===== config.mk =====
export PLATFORM = asap7
export DESIGN_NAME = lc3b_pipe_stage
export DESIGN_NICKNAME = d
export VERILOG_FILES = /design/src/rtl/lc3b_pipe_stage.sv
export SDC_FILE = /design/constraint.sdc
export NUM_CORES = 1
export LEC_CHECK = 0
export ABC_AREA = 1
export CAP_MARGIN = 20
export CORE_MARGIN = 1
export CORE_UTILIZATION = 56
export CORNER = BC
export CTS_BUF_LIST = BUFx4_ASAP7_75t_R BUFx8_ASAP7_75t_R BUFx16f_ASAP7_75t_R
export CTS_CLUSTER_SIZE = 24
export DETAILED_ROUTE_END_ITERATION = 10
export DONT_BUFFER_PORTS = 1
export PLACE_DENSITY = 0.74
export SLEW_MARGIN = 40
export SYNTH_ARGS = -nofsm -noshare
export SYNTH_HDL_FRONTEND = slang
export SYNTH_SLANG_ARGS = --single-unit

===== constraint.sdc =====
# times in ps, capacitances in fF
create_clock -name clk_i -period 230 [get_ports clk_i]
set_input_delay 23 -clock clk_i [delete_from_list [all_inputs] [get_ports clk_i]]
set_output_delay 23 -clock clk_i [all_outputs]
set_load 3 [all_outputs]

===== src/rtl/lc3b_pipe_stage.sv =====
// LC-3b stage-boundary register: valid/ready handshake around one instruction bundle,
// optional two-entry skid buffer, synchronous flush to bubble, saturating stall counter.
module lc3b_pipe_stage #(
  parameter int WORD_WIDTH   = 16,
  parameter int CS_WIDTH     = 20,
  parameter int REG_ID_WIDTH = 3,
  parameter bit SKID_EN      = 1'b1
) (
  input  logic                    clk_i,
  input  logic                    reset_i,
  input  logic                    flush_i,
  input  logic                    in_valid_i,
  output logic                    in_ready_o,
  input  logic [WORD_WIDTH-1:0]   in_npc_i,
  input  logic [WORD_WIDTH-1:0]   in_ir_i,
  input  logic [WORD_WIDTH-1:0]   in_data0_i,
  input  logic [WORD_WIDTH-1:0]   in_data1_i,
  input  logic [CS_WIDTH-1:0]     in_cs_i,
  input  logic [2:0]              in_cc_i,
  input  logic [REG_ID_WIDTH-1:0] in_drid_i,
  output logic                    out_valid_o,
  input  logic                    out_ready_i,
  output logic [WORD_WIDTH-1:0]   out_npc_o,
  output logic [WORD_WIDTH-1:0]   out_ir_o,
  output logic [WORD_WIDTH-1:0]   out_data0_o,
  output logic [WORD_WIDTH-1:0]   out_data1_o,
  output logic [CS_WIDTH-1:0]     out_cs_o,
  output logic [2:0]              out_cc_o,
  output logic [REG_ID_WIDTH-1:0] out_drid_o,
  output logic [15:0]             stall_count_o
);

  typedef struct packed {
    logic [WORD_WIDTH-1:0]   npc;
    logic [WORD_WIDTH-1:0]   ir;
    logic [WORD_WIDTH-1:0]   data0;
    logic [WORD_WIDTH-1:0]   data1;
    logic [CS_WIDTH-1:0]     cs;
    logic [2:0]              cc;
    logic [REG_ID_WIDTH-1:0] drid;
  } bundle_t;

  bundle_t     in_b, m_q, m_d;
  logic        valid;
  logic        accept, drain;
  logic [15:0] stall_q;

  assign in_b = '{npc: in_npc_i, ir: in_ir_i, data0: in_data0_i, data1: in_data1_i,
                  cs: in_cs_i, cc: in_cc_i, drid: in_drid_i};

  assign accept = in_valid_i & in_ready_o & ~flush_i;
  assign drain  = valid & out_ready_i;

  if (SKID_EN) begin : g_skid
    typedef enum logic [1:0] {EMPTY, ONE, TWO} state_e;
    state_e  state_q, state_d;
    bundle_t s_q, s_d;
    logic    rdy_q;

    always_ff @(posedge clk_i) begin
      if (reset_i) begin
        state_q <= EMPTY;
        m_q     <= '0;
        s_q     <= '0;
        rdy_q   <= 1'b1;
      end else begin
        state_q <= state_d;
        m_q     <= m_d;
        s_q     <= s_d;
        // Registered ready keeps out_ready off the upstream ready path.
        rdy_q   <= (state_d != TWO);
      end
    end

    always_comb begin
      state_d = state_q;
      m_d     = m_q;
      s_d     = s_q;
      unique case (state_q)
        EMPTY: if (accept) begin
          m_d     = in_b;
          state_d = ONE;
        end
        ONE: begin
          unique case ({accept, drain})
            2'b11: m_d = in_b;
            2'b01: state_d = EMPTY;
            2'b10: begin
              s_d     = in_b;
              state_d = TWO;
            end
            default: ;
          endcase
        end
        TWO: if (drain) begin
          m_d     = s_q;
          state_d = ONE;
        end
        default: state_d = EMPTY;
      endcase
      if (flush_i) begin
        state_d = EMPTY;
        m_d     = m_q;
        s_d     = s_q;
      end
    end

    assign valid      = (state_q != EMPTY);
    assign in_ready_o = rdy_q;
  end else begin : g_single
    logic vld_q, vld_d;

    always_ff @(posedge clk_i) begin
      if (reset_i) begin
        vld_q <= 1'b0;
        m_q   <= '0;
      end else begin
        vld_q <= vld_d;
        m_q   <= m_d;
      end
    end

    always_comb begin
      m_d   = m_q;
      vld_d = vld_q;
      if (accept) begin
        m_d   = in_b;
        vld_d = 1'b1;
      end else if (drain) begin
        vld_d = 1'b0;
      end
      if (flush_i) vld_d = 1'b0;
    end

    assign valid      = vld_q;
    assign in_ready_o = ~vld_q | out_ready_i;
  end

  always_ff @(posedge clk_i) begin
    if (reset_i)                                          stall_q <= '0;
    else if (valid && !out_ready_i && stall_q != 16'hFFFF) stall_q <= stall_q + 16'd1;
  end

  // An empty stage must look like a NOP downstream, so only cs is gated.
  assign out_valid_o   = valid;
  assign out_npc_o     = m_q.npc;
  assign out_ir_o      = m_q.ir;
  assign out_data0_o   = m_q.data0;
  assign out_data1_o   = m_q.data1;
  assign out_cs_o      = valid ? m_q.cs : '0;
  assign out_cc_o      = m_q.cc;
  assign out_drid_o    = m_q.drid;
  assign stall_count_o = stall_q;

endmodule


=== Yosys cells after proc, flatten, opt, wreduce, memory -nomap -nowiden ===
Cells that the tools add are included.

* Flip-flop bits (word level): 199
* Input port bits: 95
* Word-level logic and storage cells: 50

* Add/sub/neg operators: 1
* Equal/unequal tests: 10
* Muxes and demuxes: 10
* Bitwise logic cells: 4
* Reduce and logical (&&, ||, !) cells: 8

{| class="wikitable"
|+ Operator list
! operator !! number
|-
| $mux W90 || 3
|-
| $pmux W90 S3 || 1
|-
| $mux W20 || 1
|-
| $add A16 B1 Y16 const B || 1
|-
| $ne A16 B16 Y1 const B || 1
|-
| $eq A2 B2 Y1 const B || 3
|-
| $mux W2 || 3
|-
| $ne A2 B2 Y1 const B || 3
|-
| $pmux W2 S3 || 1
|-
| $reduce_and A5 Y1 || 1
|-
| $eq A2 B1 Y1 const B || 2
|-
| $pmux W2 S2 || 1
|-
| $and A1 B1 Y1 || 3
|-
| $reduce_and A3 Y1 || 1
|-
| $reduce_bool A3 Y1 || 1
|-
| $logic_and A1 B1 Y1 || 2
|-
| $logic_not A2 Y1 || 1
|-
| $ne A2 B1 Y1 const B || 1
|-
| $reduce_bool A2 Y1 || 1
|-
| $logic_not A1 Y1 || 1
|-
| $not A1 Y1 || 1
|}

=== Depth between registers and ports, before layout ===
Gate-level depths: netlist of run 1.

* Word-level depth: 7
* Depth in mapped cells: 9

=== Least setup slack after synthesis of run 1 ===
Ideal clock, no wire load.

* Kind: register to register
* Start point: register g_skid.state_q[0]
* End point: register m_q (netlist bit out_data0_o[0])
* Setup time: 15.0 ps
* Arrival time: 173.2 ps
* Setup slack: 41.7 ps
* Cell stages (with the launch flop): 10
* Period minus slack after synthesis: 188.3 ps
* Cell sequence: DFFHQNx1 > BUFx3 > AND2x4 > NOR2x2 > NOR2x2 > NAND2x2 > BUFx4f > BUFx6f > AOI21x1 > OA21x2

* Cells in the longest elaborated chain, start to end: 5
* Elaborated cells on any way between the ends: 12
* Classes of those cells: eq/ne: 6; mux: 1; bitwise: 1; reduce/logical: 4

{| class="wikitable"
|+ Ends and longest elaborated chain
! what !! line !! RTL
|-
| start, declared || 56 || <nowiki>state_e state_q, state_d;</nowiki>
|-
| start signal, assigned || 67 || <nowiki>state_q <= state_d;</nowiki>
|-
| $reduce_bool A2 Y1 || 108 || <nowiki>assign valid = (state_q != EMPTY);</nowiki>
|-
| $and A1 B1 Y1 || 52 || <nowiki>assign drain = valid & out_ready_i;</nowiki>
|-
| $eq A2 B2 Y1 || 85 || <nowiki>unique case ({accept, drain})</nowiki>
|-
| $ne A2 B1 Y1 (no source line) || - ||
|-
| $reduce_and A5 Y1 (no source line) || - ||
|-
| end signal, assigned || 68 || <nowiki>m_q <= m_d;</nowiki>
|-
| end, declared || 43 || <nowiki>bundle_t in_b, m_q, m_d;</nowiki>
|}

Parallel ways exist; a longest one is shown, timed or not.
A chain may end at the register's enable or synchronous reset.

=== Worst setup path in the final report of run 1 ===
* Start point: register g_skid.state_q[0]
* End point: register m_q (netlist bit out_cc_o[1])

Same word-level chain as after synthesis.

==> summary.txt, run 1 <==
Worst Path Buf+Inv = 3
Die height = 18.0 µm
Pwr Total = 3.26 mW
Clock share of power = 43.4%
I/O Buffers = 0
Max-slew headroom = 27.3%
Share of cells above drive strength 1 = 50.6%
Synth cell types = 25
Cell mode on critical path = NOR2x2
I/O pins = 203
Max-Cap Viols = 0
CP Class = register to register
Post-DP HPWL = 1.64 mm
Sw Pwr = 0.869 mW
RePlAce Congestion = 0.536
Layout Skew = 5.75 ps
Gate power share = 13.5%
Sw Share = 26.6%
Horiz. Die Dim = 18.0 µm
Worst-margin pin slew = 233 ps
Synth Instances = 1135
Status = finished, violations left
Synth Area per Inst = 0.126 µm²
Final worst path period share = 106%
Max Fanout on Critical Path = 66
Upper clock frequency limit = 4090 MHz
Tmin final = 244 ps
Worst-Skew Late Latency = 80 ps
Register bit total from synthesis = 199
CP cell instances = BUFx3 -> AND2x4 -> NOR2x2 -> NOR2x2 -> NAND2x2 -> BUFx24 -> OA21x2 -> BUFx2
Clk buf depth = 2
Multi-input gate area = 70.7 µm²
H-Tree Level Count = 4
Path depth of the worst reg2reg path = 8
TritonCTS clock tree = built
Cell taking the most area after synthesis = DFFHQNx1
Worst path top cell family by delay = simple AND/OR/NAND/NOR gates
Hold_ws = -26.4 ps
Setup crit start kind = register
FF/Latch Area = 58.0 µm²
# diodes = 0
Leakage power total = 116 nW
Crit. End Element = register
Mean number of vias per cell = 6.68
Core Area = 249 µm²
Layout Cells excl Fill = 1660
DRT iter0 DRCs = 221
Pin count of the biggest net entering global routing = 193
Grt ovf = 0
Peak VDD IR = 8.16 mV
M4 WL = 301 µm
Final Setup Violations = 42
Synth top area cells = DFFHQNx1, AOI21x1, OA21x2
Drt first pass iters = 4
Site Rows = 58
Final Cell Area = 187 µm²
CP Capture Point = out_cc_o[1]$_SDFFE_PP0P_
CTS buffer count = 17
FF-to-FF End = out_cc_o[1]$_SDFFE_PP0P_
Setup_tns = -245 ps
Crit path max-delay cell type = DFFHQNx2
Instance count on the critical path = 8
Flop pwr share = 43.1%
Syn. warnings = 1
Clk pin slew, worst setup/hold paths = 13 ps
Total routed wirelength = 3.18 mm
Antenna Nets Post-Route = 0
First-pass GRT wire length = 4.22 mm
Worst reg2reg startpoint = g_skid.state_q[0]$_SDFF_PP0_
Fill count = 1013
Slowest cell delay on critical path = 44 ps
Die ar. = 324 µm²
Worst path arrival time = 314 ps
Slew Limit Fails = 0
Failing checks = negative hold slack, negative setup slack
Number of global-route vias before repair = 8906
Final Net Count = 1626
Sequential element share of the synthesized area = 40.5%
Clk sinks = 199
Final Worst Setup Slack = -14.4 ps
Initial core utilization = 57.4%
PwrDens = 17500 mW/mm²
Inst Count DP = 1113
M2 WL = 1.10 mm
WL per Instance = 1.92 µm
Synth-to-layout area growth = 30.4%
M3 wire length = 1.68 mm
Crit path launch = g_skid.state_q[0]$_SDFF_PP0_
GRT Total Usage = 9.72%
Root buffer cell = BUFx4
Dpl cell area = 138 µm²
Syn_nets = 1230
Final hold violations = 45
Worst hold path type = primary input to register
Internal Power = 2.40 mW
Vias = 11100
CP required = 300 ps
Reg2Reg Setup Slack = -14 ps
Drt drc = 0
Synthesized area = 143 µm²
Synth top area share = 40.5%
## synthesized netlist by cell type, drive strengths merged
cell type / n
OR4: 1
NOR2: 154
NAND2: 27
NAND3: 4
BUF: 152
DFFHQN: 199
OA21: 180
AO21: 96
OAI22: 1
INV: 102
AOI21: 198
XOR2: 2
AND2: 4
OAI21: 10
AND3: 4
OR2: 1
## cell families (layout without fill, tap and decap cells)
group	Yosys count	in the layout	synth area share (%)
flops	199	199	40.5
compound gates	485	485	35.7
simple gates	195	195	12.4
xor+xnor	2	2	0.224
buf+inv	254	663	11.2
## worst reg2reg max path: cells and delay by family (launching register included)
kind / cells / stage delay, ps
AND/OR/NAND/NOR: 4 / 68
flip-flops: 1 / 44
buffers and inverters: 3 / 60
AO/OA/AOI/OAI: 1 / 63
## worst min-delay path by stage
stage                        start                        endpoint  slack (ps)  cells after the start
floorplan                  flush_i    g_skid.state_q[0]$_SDFF_PP0_          27                      2
global placement    in_data1_i[15]     g_skid.s_q[41]$_SDFFE_PP0P_          29                      1
detailed placement    in_npc_i[12]     g_skid.s_q[86]$_SDFFE_PP0P_          29                      1
CTS                        reset_i  stall_count_o[14]$_SDFFE_PP0P_         -53                      1
global route            in_ir_i[7]     g_skid.s_q[65]$_SDFFE_PP0P_         -29                      3
finish                  in_ir_i[7]     g_skid.s_q[65]$_SDFFE_PP0P_         -26                      3
## registers in the layout, summed over array words and instances (netlist names)
signal,count
g_skid.s_q,90
g_skid.state_q,2
in_ready_o,1
m_q,20
out_cc_o,3
out_data0_o,16
out_data1_o,16
out_drid_o,3
out_ir_o,16
out_npc_o,16
stall_count_o,16
## cells in the final DEF (no fill, tap or decap), types with 4 or more instances in the layout
cell	Yosys	routed
BUFx3	13	7
AO21x1	96	96
NAND2x2	2	4
INVx6	0	4
NOR2x1	151	130
OA21x2	180	180
NAND3x1	4	4
BUFx16f	0	19
BUFx24	0	7
NAND2x1	25	23
NOR2x2	3	24
BUFx2	134	507
AOI21x1	198	198
BUFx6f	1	4
OAI21x1	10	10
DFFHQNx1	199	198
INVx1	100	99
## per-stage QoR
step | setup WS [ps] | util [%]
5_1_grt | -5.91 | 74.9
2_1_floorplan | 41.7 | -
4_1_cts | 7.81 | 66.0
3_3_place_gp | 25.1 | 55.5
3_5_place_dp | 23.4 | 55.5
6_report | -14.4 | 74.9
## repair_timing
item                                    in CTS  in global routing
setup buffers                                1                  3
hold buffers                               230                277
gates resized for setup                     26                  6
endpoints found under the setup margin      21                 56
pin swaps                                    0                 16
endpoints found under the hold margin      199                184
gates cloned                                 0                  2
## layer usage
metal / GRT usage (%) / part of all wire [%]
M2: 22.6 / 35
M3: 19.0 / 53
M4: 3.73 / 9.5
M5: 2.29 / 3.1
M6: 0 / 0
M7: 0 / 0
## area by class of cell
type / instances / area share, %
multi-input cells: 682 / 37.8
flip-flops and latches: 199 / 31.1
repair buffers: 529 / 22.6
clock buffers: 20 / 3.12
inverters: 102 / 2.41
well taps: 116 / 1.81
clock inverters: 12 / 1.18
## power by group through the flow
stage,sequential [mW],combinational (mW),clock (mW)
after floorplan,1.44,0.268,0
after CTS,1.41,0.297,1.42
after global routing,1.41,0.454,1.46
final,1.41,0.440,1.42
after detailed placement,1.45,0.219,0
after global placement,1.45,0.217,0
(Power assumes the default switching activity.)
==> inputs of run 2 (changes only) <==
==> constraint.sdc (replaced) <==
# times in ps, capacitances in fF
create_clock -name clk_i -period 230 [get_ports clk_i]
set_input_delay 11.5 -clock clk_i [delete_from_list [all_inputs] [get_ports clk_i]]
set_output_delay 11.5 -clock clk_i [all_outputs]
set_load 3 [all_outputs]
==> summary.txt, run 2 (synthesis gave the netlist of run 1 again) <==
Grt ovf = 0
Drt first pass iters = 4
Worst-margin pin slew = 288 ps
Root buffer cell = BUFx4
Pre-CTS worst setup slack = 23.4 ps
Top Registers = g_skid.s_q (90), m_q (20)
RSZ-0062 raised after global routing = true
PwrDens = 17500 mW/mm²
Pwr Total = 3.25 mW
Tmin final = 271 ps
Die ar. = 324 µm²
Final worst path period share = 118%
Antenna Nets Post-Route = 0
Slowest cell delay on critical path = 64 ps
DRT iter0 DRCs = 241
# diodes = 0
Crit path max-delay cell type = BUFx2
Most frequent cells in the layout = BUFx2, AOI21x1, DFFHQNx1
Upper clock frequency limit = 3690 MHz
Pin count of the biggest net entering global routing = 193
Dpl cell area = 138 µm²
Drt drc = 0
I/O Buffers = 0
Worst-Skew Late Latency = 80 ps
Crit. End Element = register
Clk pin slew, worst setup/hold paths = 14 ps
Synth-to-layout area growth = 29.3%
GRT Total Usage = 9.66%
Final core utilization = 74.2%
Share of cells above drive strength 1 = 49.3%
Worst path arrival time = 334 ps
WL per Instance = 1.91 µm
CP Class = primary input to register
Peak VDD IR = 8.43 mV
Leakage power total = 115 nW
Worst path top cell family by delay = buffers and inverters
Mean number of vias per cell = 6.64
Most common cell after layout, fill and taps aside = BUFx2
Final Setup Violations = 36
Worst hold path type = primary input to register
Horiz. Die Dim = 18.0 µm
M4 WL = 295 µm
Site Rows = 58
Final Cell Area = 185 µm²
H-Tree Level Count = 4
TritonCTS clock tree = built
CP required = 294 ps
M3 wire length = 1.67 mm
Number of global-route vias before repair = 8914
Fill count = 1009
Reg with most FFs = g_skid.s_q
Die height = 18.0 µm
Post-DP HPWL = 1.64 mm
Worst Path Buf+Inv = 6
Clk buf depth = 2
First-pass GRT wire length = 4.20 mm
Total routed wirelength = 3.17 mm
Vias = 11000
CTS buffer count = 17
I/O pins = 203
Final hold violations = 100
Max reg flops = 90
Final Worst Setup Slack = -40.8 ps
Status = finished, violations left
Layout Skew = 5.97 ps
Core Area = 249 µm²
Setup crit start kind = primary input
Clk sinks = 199
Setup_tns = -522 ps
Failing checks = negative hold slack, negative setup slack
CP cell instances = BUFx2 -> BUFx2 -> BUFx24 -> AOI21x1 -> OA21x2 -> BUFx2 -> BUFx2 -> BUFx2
Max Fanout on Critical Path = 82
Final Net Count = 1627
Slew Limit Fails = 0
Cell mode on critical path = BUFx2
Max-slew headroom = 10.1%
RePlAce Congestion = 0.536
M2 WL = 1.10 mm
Max-Cap Viols = 0
Initial core utilization = 57.4%
Hold_ws = -40.1 ps
run 2: cell types whose count changed in the layout (fill, tap and decap cells not counted):
cell | previous run | this run
INVx2 | 3 | 2
BUFx2 | 507 | 512
BUFx16f | 19 | 18
NOR2x2 | 24 | 3
BUFx3 | 7 | 5
AND3x2 | 0 | 1
AND3x4 | 1 | 0
INVx1 | 99 | 100
NOR2x1 | 130 | 151
AO21x1 | 96 | 95
AO21x2 | 0 | 1
BUFx8 | 2 | 1
run 2: worst reg2reg max path: cells and delay by family, from the launching register on:
kind,cells,stage delay (ps)
and+or+nand+nor,2,42
buffers and inverters,5,80
DFF,1,45
AOI/OAI and AO/OA,2,54
run 2: what timing repair did:
item | 4_1_cts | 5_1_grt
hold buffers | 233 | 279
gates cloned | 0 | 1
endpoints found under the hold margin | 199 | 189
setup endpoints to repair | 21 | 47
setup buffers | 0 | 1
gates resized for setup | 2 | 2
pin swaps | 0 | 7
run 2: area by class of cell:
class / count / area, µm² / share of cell area, %
timing repair buffer: 530 / 41.8 / 22.6
tap: 116 / 3.38 / 1.83
inverter: 102 / 4.49 / 2.43
clock buffer: 20 / 5.83 / 3.15
sequential: 199 / 58.0 / 31.3
clock inverter: 12 / 2.20 / 1.19
multi-input combinational: 682 / 69.4 / 37.5
run 2: worst paths after layout:
| path | end | slack, ps | depth (start not counted) | start |
|---|---|---|---|---|
| worst max-delay path | g_skid.s_q[64]$_SDFFE_PP0P_ | -41 | 8 | reset_i |
| worst min-delay path | g_skid.s_q[43]$_SDFFE_PP0P_ | -40 | 3 | in_data0_i[1] |
| worst max register to register | g_skid.s_q[18]$_SDFFE_PP0P_ | -1 | 9 | g_skid.state_q[1]$_SDFF_PP0_ |
| worst min register to register | stall_count_o[15]$_SDFFE_PP0P_ | 38 | 1 | stall_count_o[15]$_SDFFE_PP0P_ |
run 2: per-stage QoR:
step | instances | hold slack, ps
after floorplan | 1135 | 15.5
after global placement | 1113 | 17.2
after detailed placement | 1113 | 17.3
after CTS | 1378 | -64.5
after global routing | 1661 | -42.5
final | 1661 | -40.1
run 2: per-layer routing:
metal / up-vias / part of all wire, % / track usage, %
M7: - / 0 / 0
M5: 0 / 3.3 / 2.24
M1: 4452 / - / -
M2: 5832 / 35 / 22.3
M6: 0 / 0 / 0
M4: 139 / 9.3 / 3.70
M3: 613 / 53 / 19.0
run 2: power breakdown:
group / total (mW) / leakage, nW / switching, mW / internal, mW
logic: 0.430 / 75.7 / 0.202 / 0.227
registers: 1.40 / 32.7 / 0.0380 / 1.37
clock network: 1.42 / 7.12 / 0.618 / 0.797
==> inputs of run 3 (changes only) <==
CELL_PAD_IN_SITES_DETAIL_PLACEMENT = 1   (was default)
CELL_PAD_IN_SITES_GLOBAL_PLACEMENT = 1   (was default)
CORE_UTILIZATION = 49   (was 56)
PLACE_DENSITY = default   (was 0.74)
PLACE_DENSITY_LB_ADDON = 0.1   (was default)
SLEW_MARGIN = default   (was 40)
==> summary.txt, run 3 (synthesis gave the netlist of run 1 again) <==
Final Setup Violations = 0
Drt drc = 0
Total routed wirelength = 3.82 mm
Max-slew headroom = -13.4%
Drt first pass iters = 3
CP Class = register to register
Layout Cells excl Fill = 1689
Max-Cap Viols = 0
Mean number of vias per cell = 6.73
Core Area = 290 µm²
First-pass GRT wire length = 4.60 mm
Clk pin slew, worst setup/hold paths = 13 ps
Post-DP HPWL = 1.83 mm
Root buffer cell = BUFx4
Tmin final = 228 ps
I/O pins = 203
Leakage power total = 113 nW
Max Fanout on Critical Path = 36
Failing checks = negative hold slack, max-slew violations
Number of global-route vias before repair = 9244
Most frequent cells in the layout = BUFx2, AOI21x1, DFFHQNx1
CP required = 300 ps
Peak VDD IR = 8.72 mV
Final Net Count = 1645
Pin count of the biggest net entering global routing = 193
Clk buf depth = 2
Horiz. Die Dim = 19.1 µm
Reg with most FFs = g_skid.s_q
Site Rows = 63
Final worst path period share = 99.1%
GRT Total Usage = 9.72%
Top Registers = g_skid.s_q (90), m_q (20)
WL per Instance = 2.26 µm
Worst-margin pin slew = 363 ps
Worst-Skew Late Latency = 81 ps
# diodes = 0
RePlAce Congestion = 0.532
Initial core utilization = 49.3%
Antenna Nets Post-Route = 0
Layout Skew = 6.33 ps
Most common cell after layout, fill and taps aside = BUFx2
DRT iter0 DRCs = 141
Grt ovf = 0
Die ar. = 365 µm²
Setup crit start kind = register
Max reg flops = 90
Final hold violations = 98
Worst path arrival time = 298 ps
CTS buffer count = 17
Clk sinks = 199
PwrDens = 17800 mW/mm²
Hold_ws = -39.0 ps
Vias = 11400
Slew Limit Fails = 40
Share of cells above drive strength 1 = 49.7%
Upper clock frequency limit = 4390 MHz
Worst hold path type = primary input to register
Synth-to-layout area growth = 29.1%
Status = finished, violations left
I/O Buffers = 0
Die height = 19.1 µm
Crit. End Element = register
Inst Count DP = 1134
Pwr Total = 3.30 mW
H-Tree Level Count = 4
TritonCTS clock tree = built
[run 3: worst max-delay path, stage by stage, from the launching register on]
cell and delay [ps]:
DFFHQNx1 39, INVx2 14, AND3x1 29, NAND2x2 17, BUFx6f 25, AOI21x1 18
OA21x2 20, BUFx2 13, BUFx2 12, BUFx2 12
[run 3: layout make-up]
cell class	count	area, µm²
clock buffers	24	6.90
clock inverters	8	0.612
fillers	2244	105
inverters	102	4.49
multi-input cells	682	69.3
flip-flops and latches	199	58.0
well taps	126	3.67
repair buffers	548	41.9
[run 3: repair_timing]
item                       CTS  global route
hold buffers               235           285
setup endpoints to repair   21             6
setup buffers                0             2
hold endpoints to repair   199           191
cloned                       0             0
pin swaps                    0             1
gates resized for setup      1             0
[run 3: final timing paths]
check                                    to                           start  cells past startpoint  slack [ps]
max             g_skid.s_q[85]$_SDFFE_PP0P_           in_ready_o$_SDFF_PP1_                      9           2
min             out_data0_o[1]$_SDFFE_PP0P_                   in_data0_i[1]                      3         -39
max reg2reg     g_skid.s_q[85]$_SDFFE_PP0P_           in_ready_o$_SDFF_PP1_                      9           2
min reg2reg  stall_count_o[15]$_SDFFE_PP0P_  stall_count_o[15]$_SDFFE_PP0P_                      1          36
[run 3: routing by layer]
metal	part of all wire, %	wire (µm)	track usage, %	vias to the layer above
M1	-	-	-	4488
M2	36	1380	21.3	6221
M3	54	2050	19.7	511
M4	6.3	242	3.44	142
M5	3.7	143	2.97	0
M6	0	0	0	0
M7	0	0	0	-
[run 3: power breakdown]
| part | internal, mW | switching, mW |
|---|---|---|
| sequential | 1.37 | 0.0393 |
| combinational | 0.226 | 0.209 |
| clock | 0.891 | 0.565 |
[run 3: metrics by stage]
stage	setup WS, ps	area [µm²]	utilization (%)	setup TNS, ps
floorplan	41.7	143	-	0
global placement	30.7	139	47.7	0
detailed placement	28.0	139	47.7	0
CTS	5.06	163	56.2	0
global route	-0.509	185	63.7	-0.712
finish	2.08	185	63.7	0
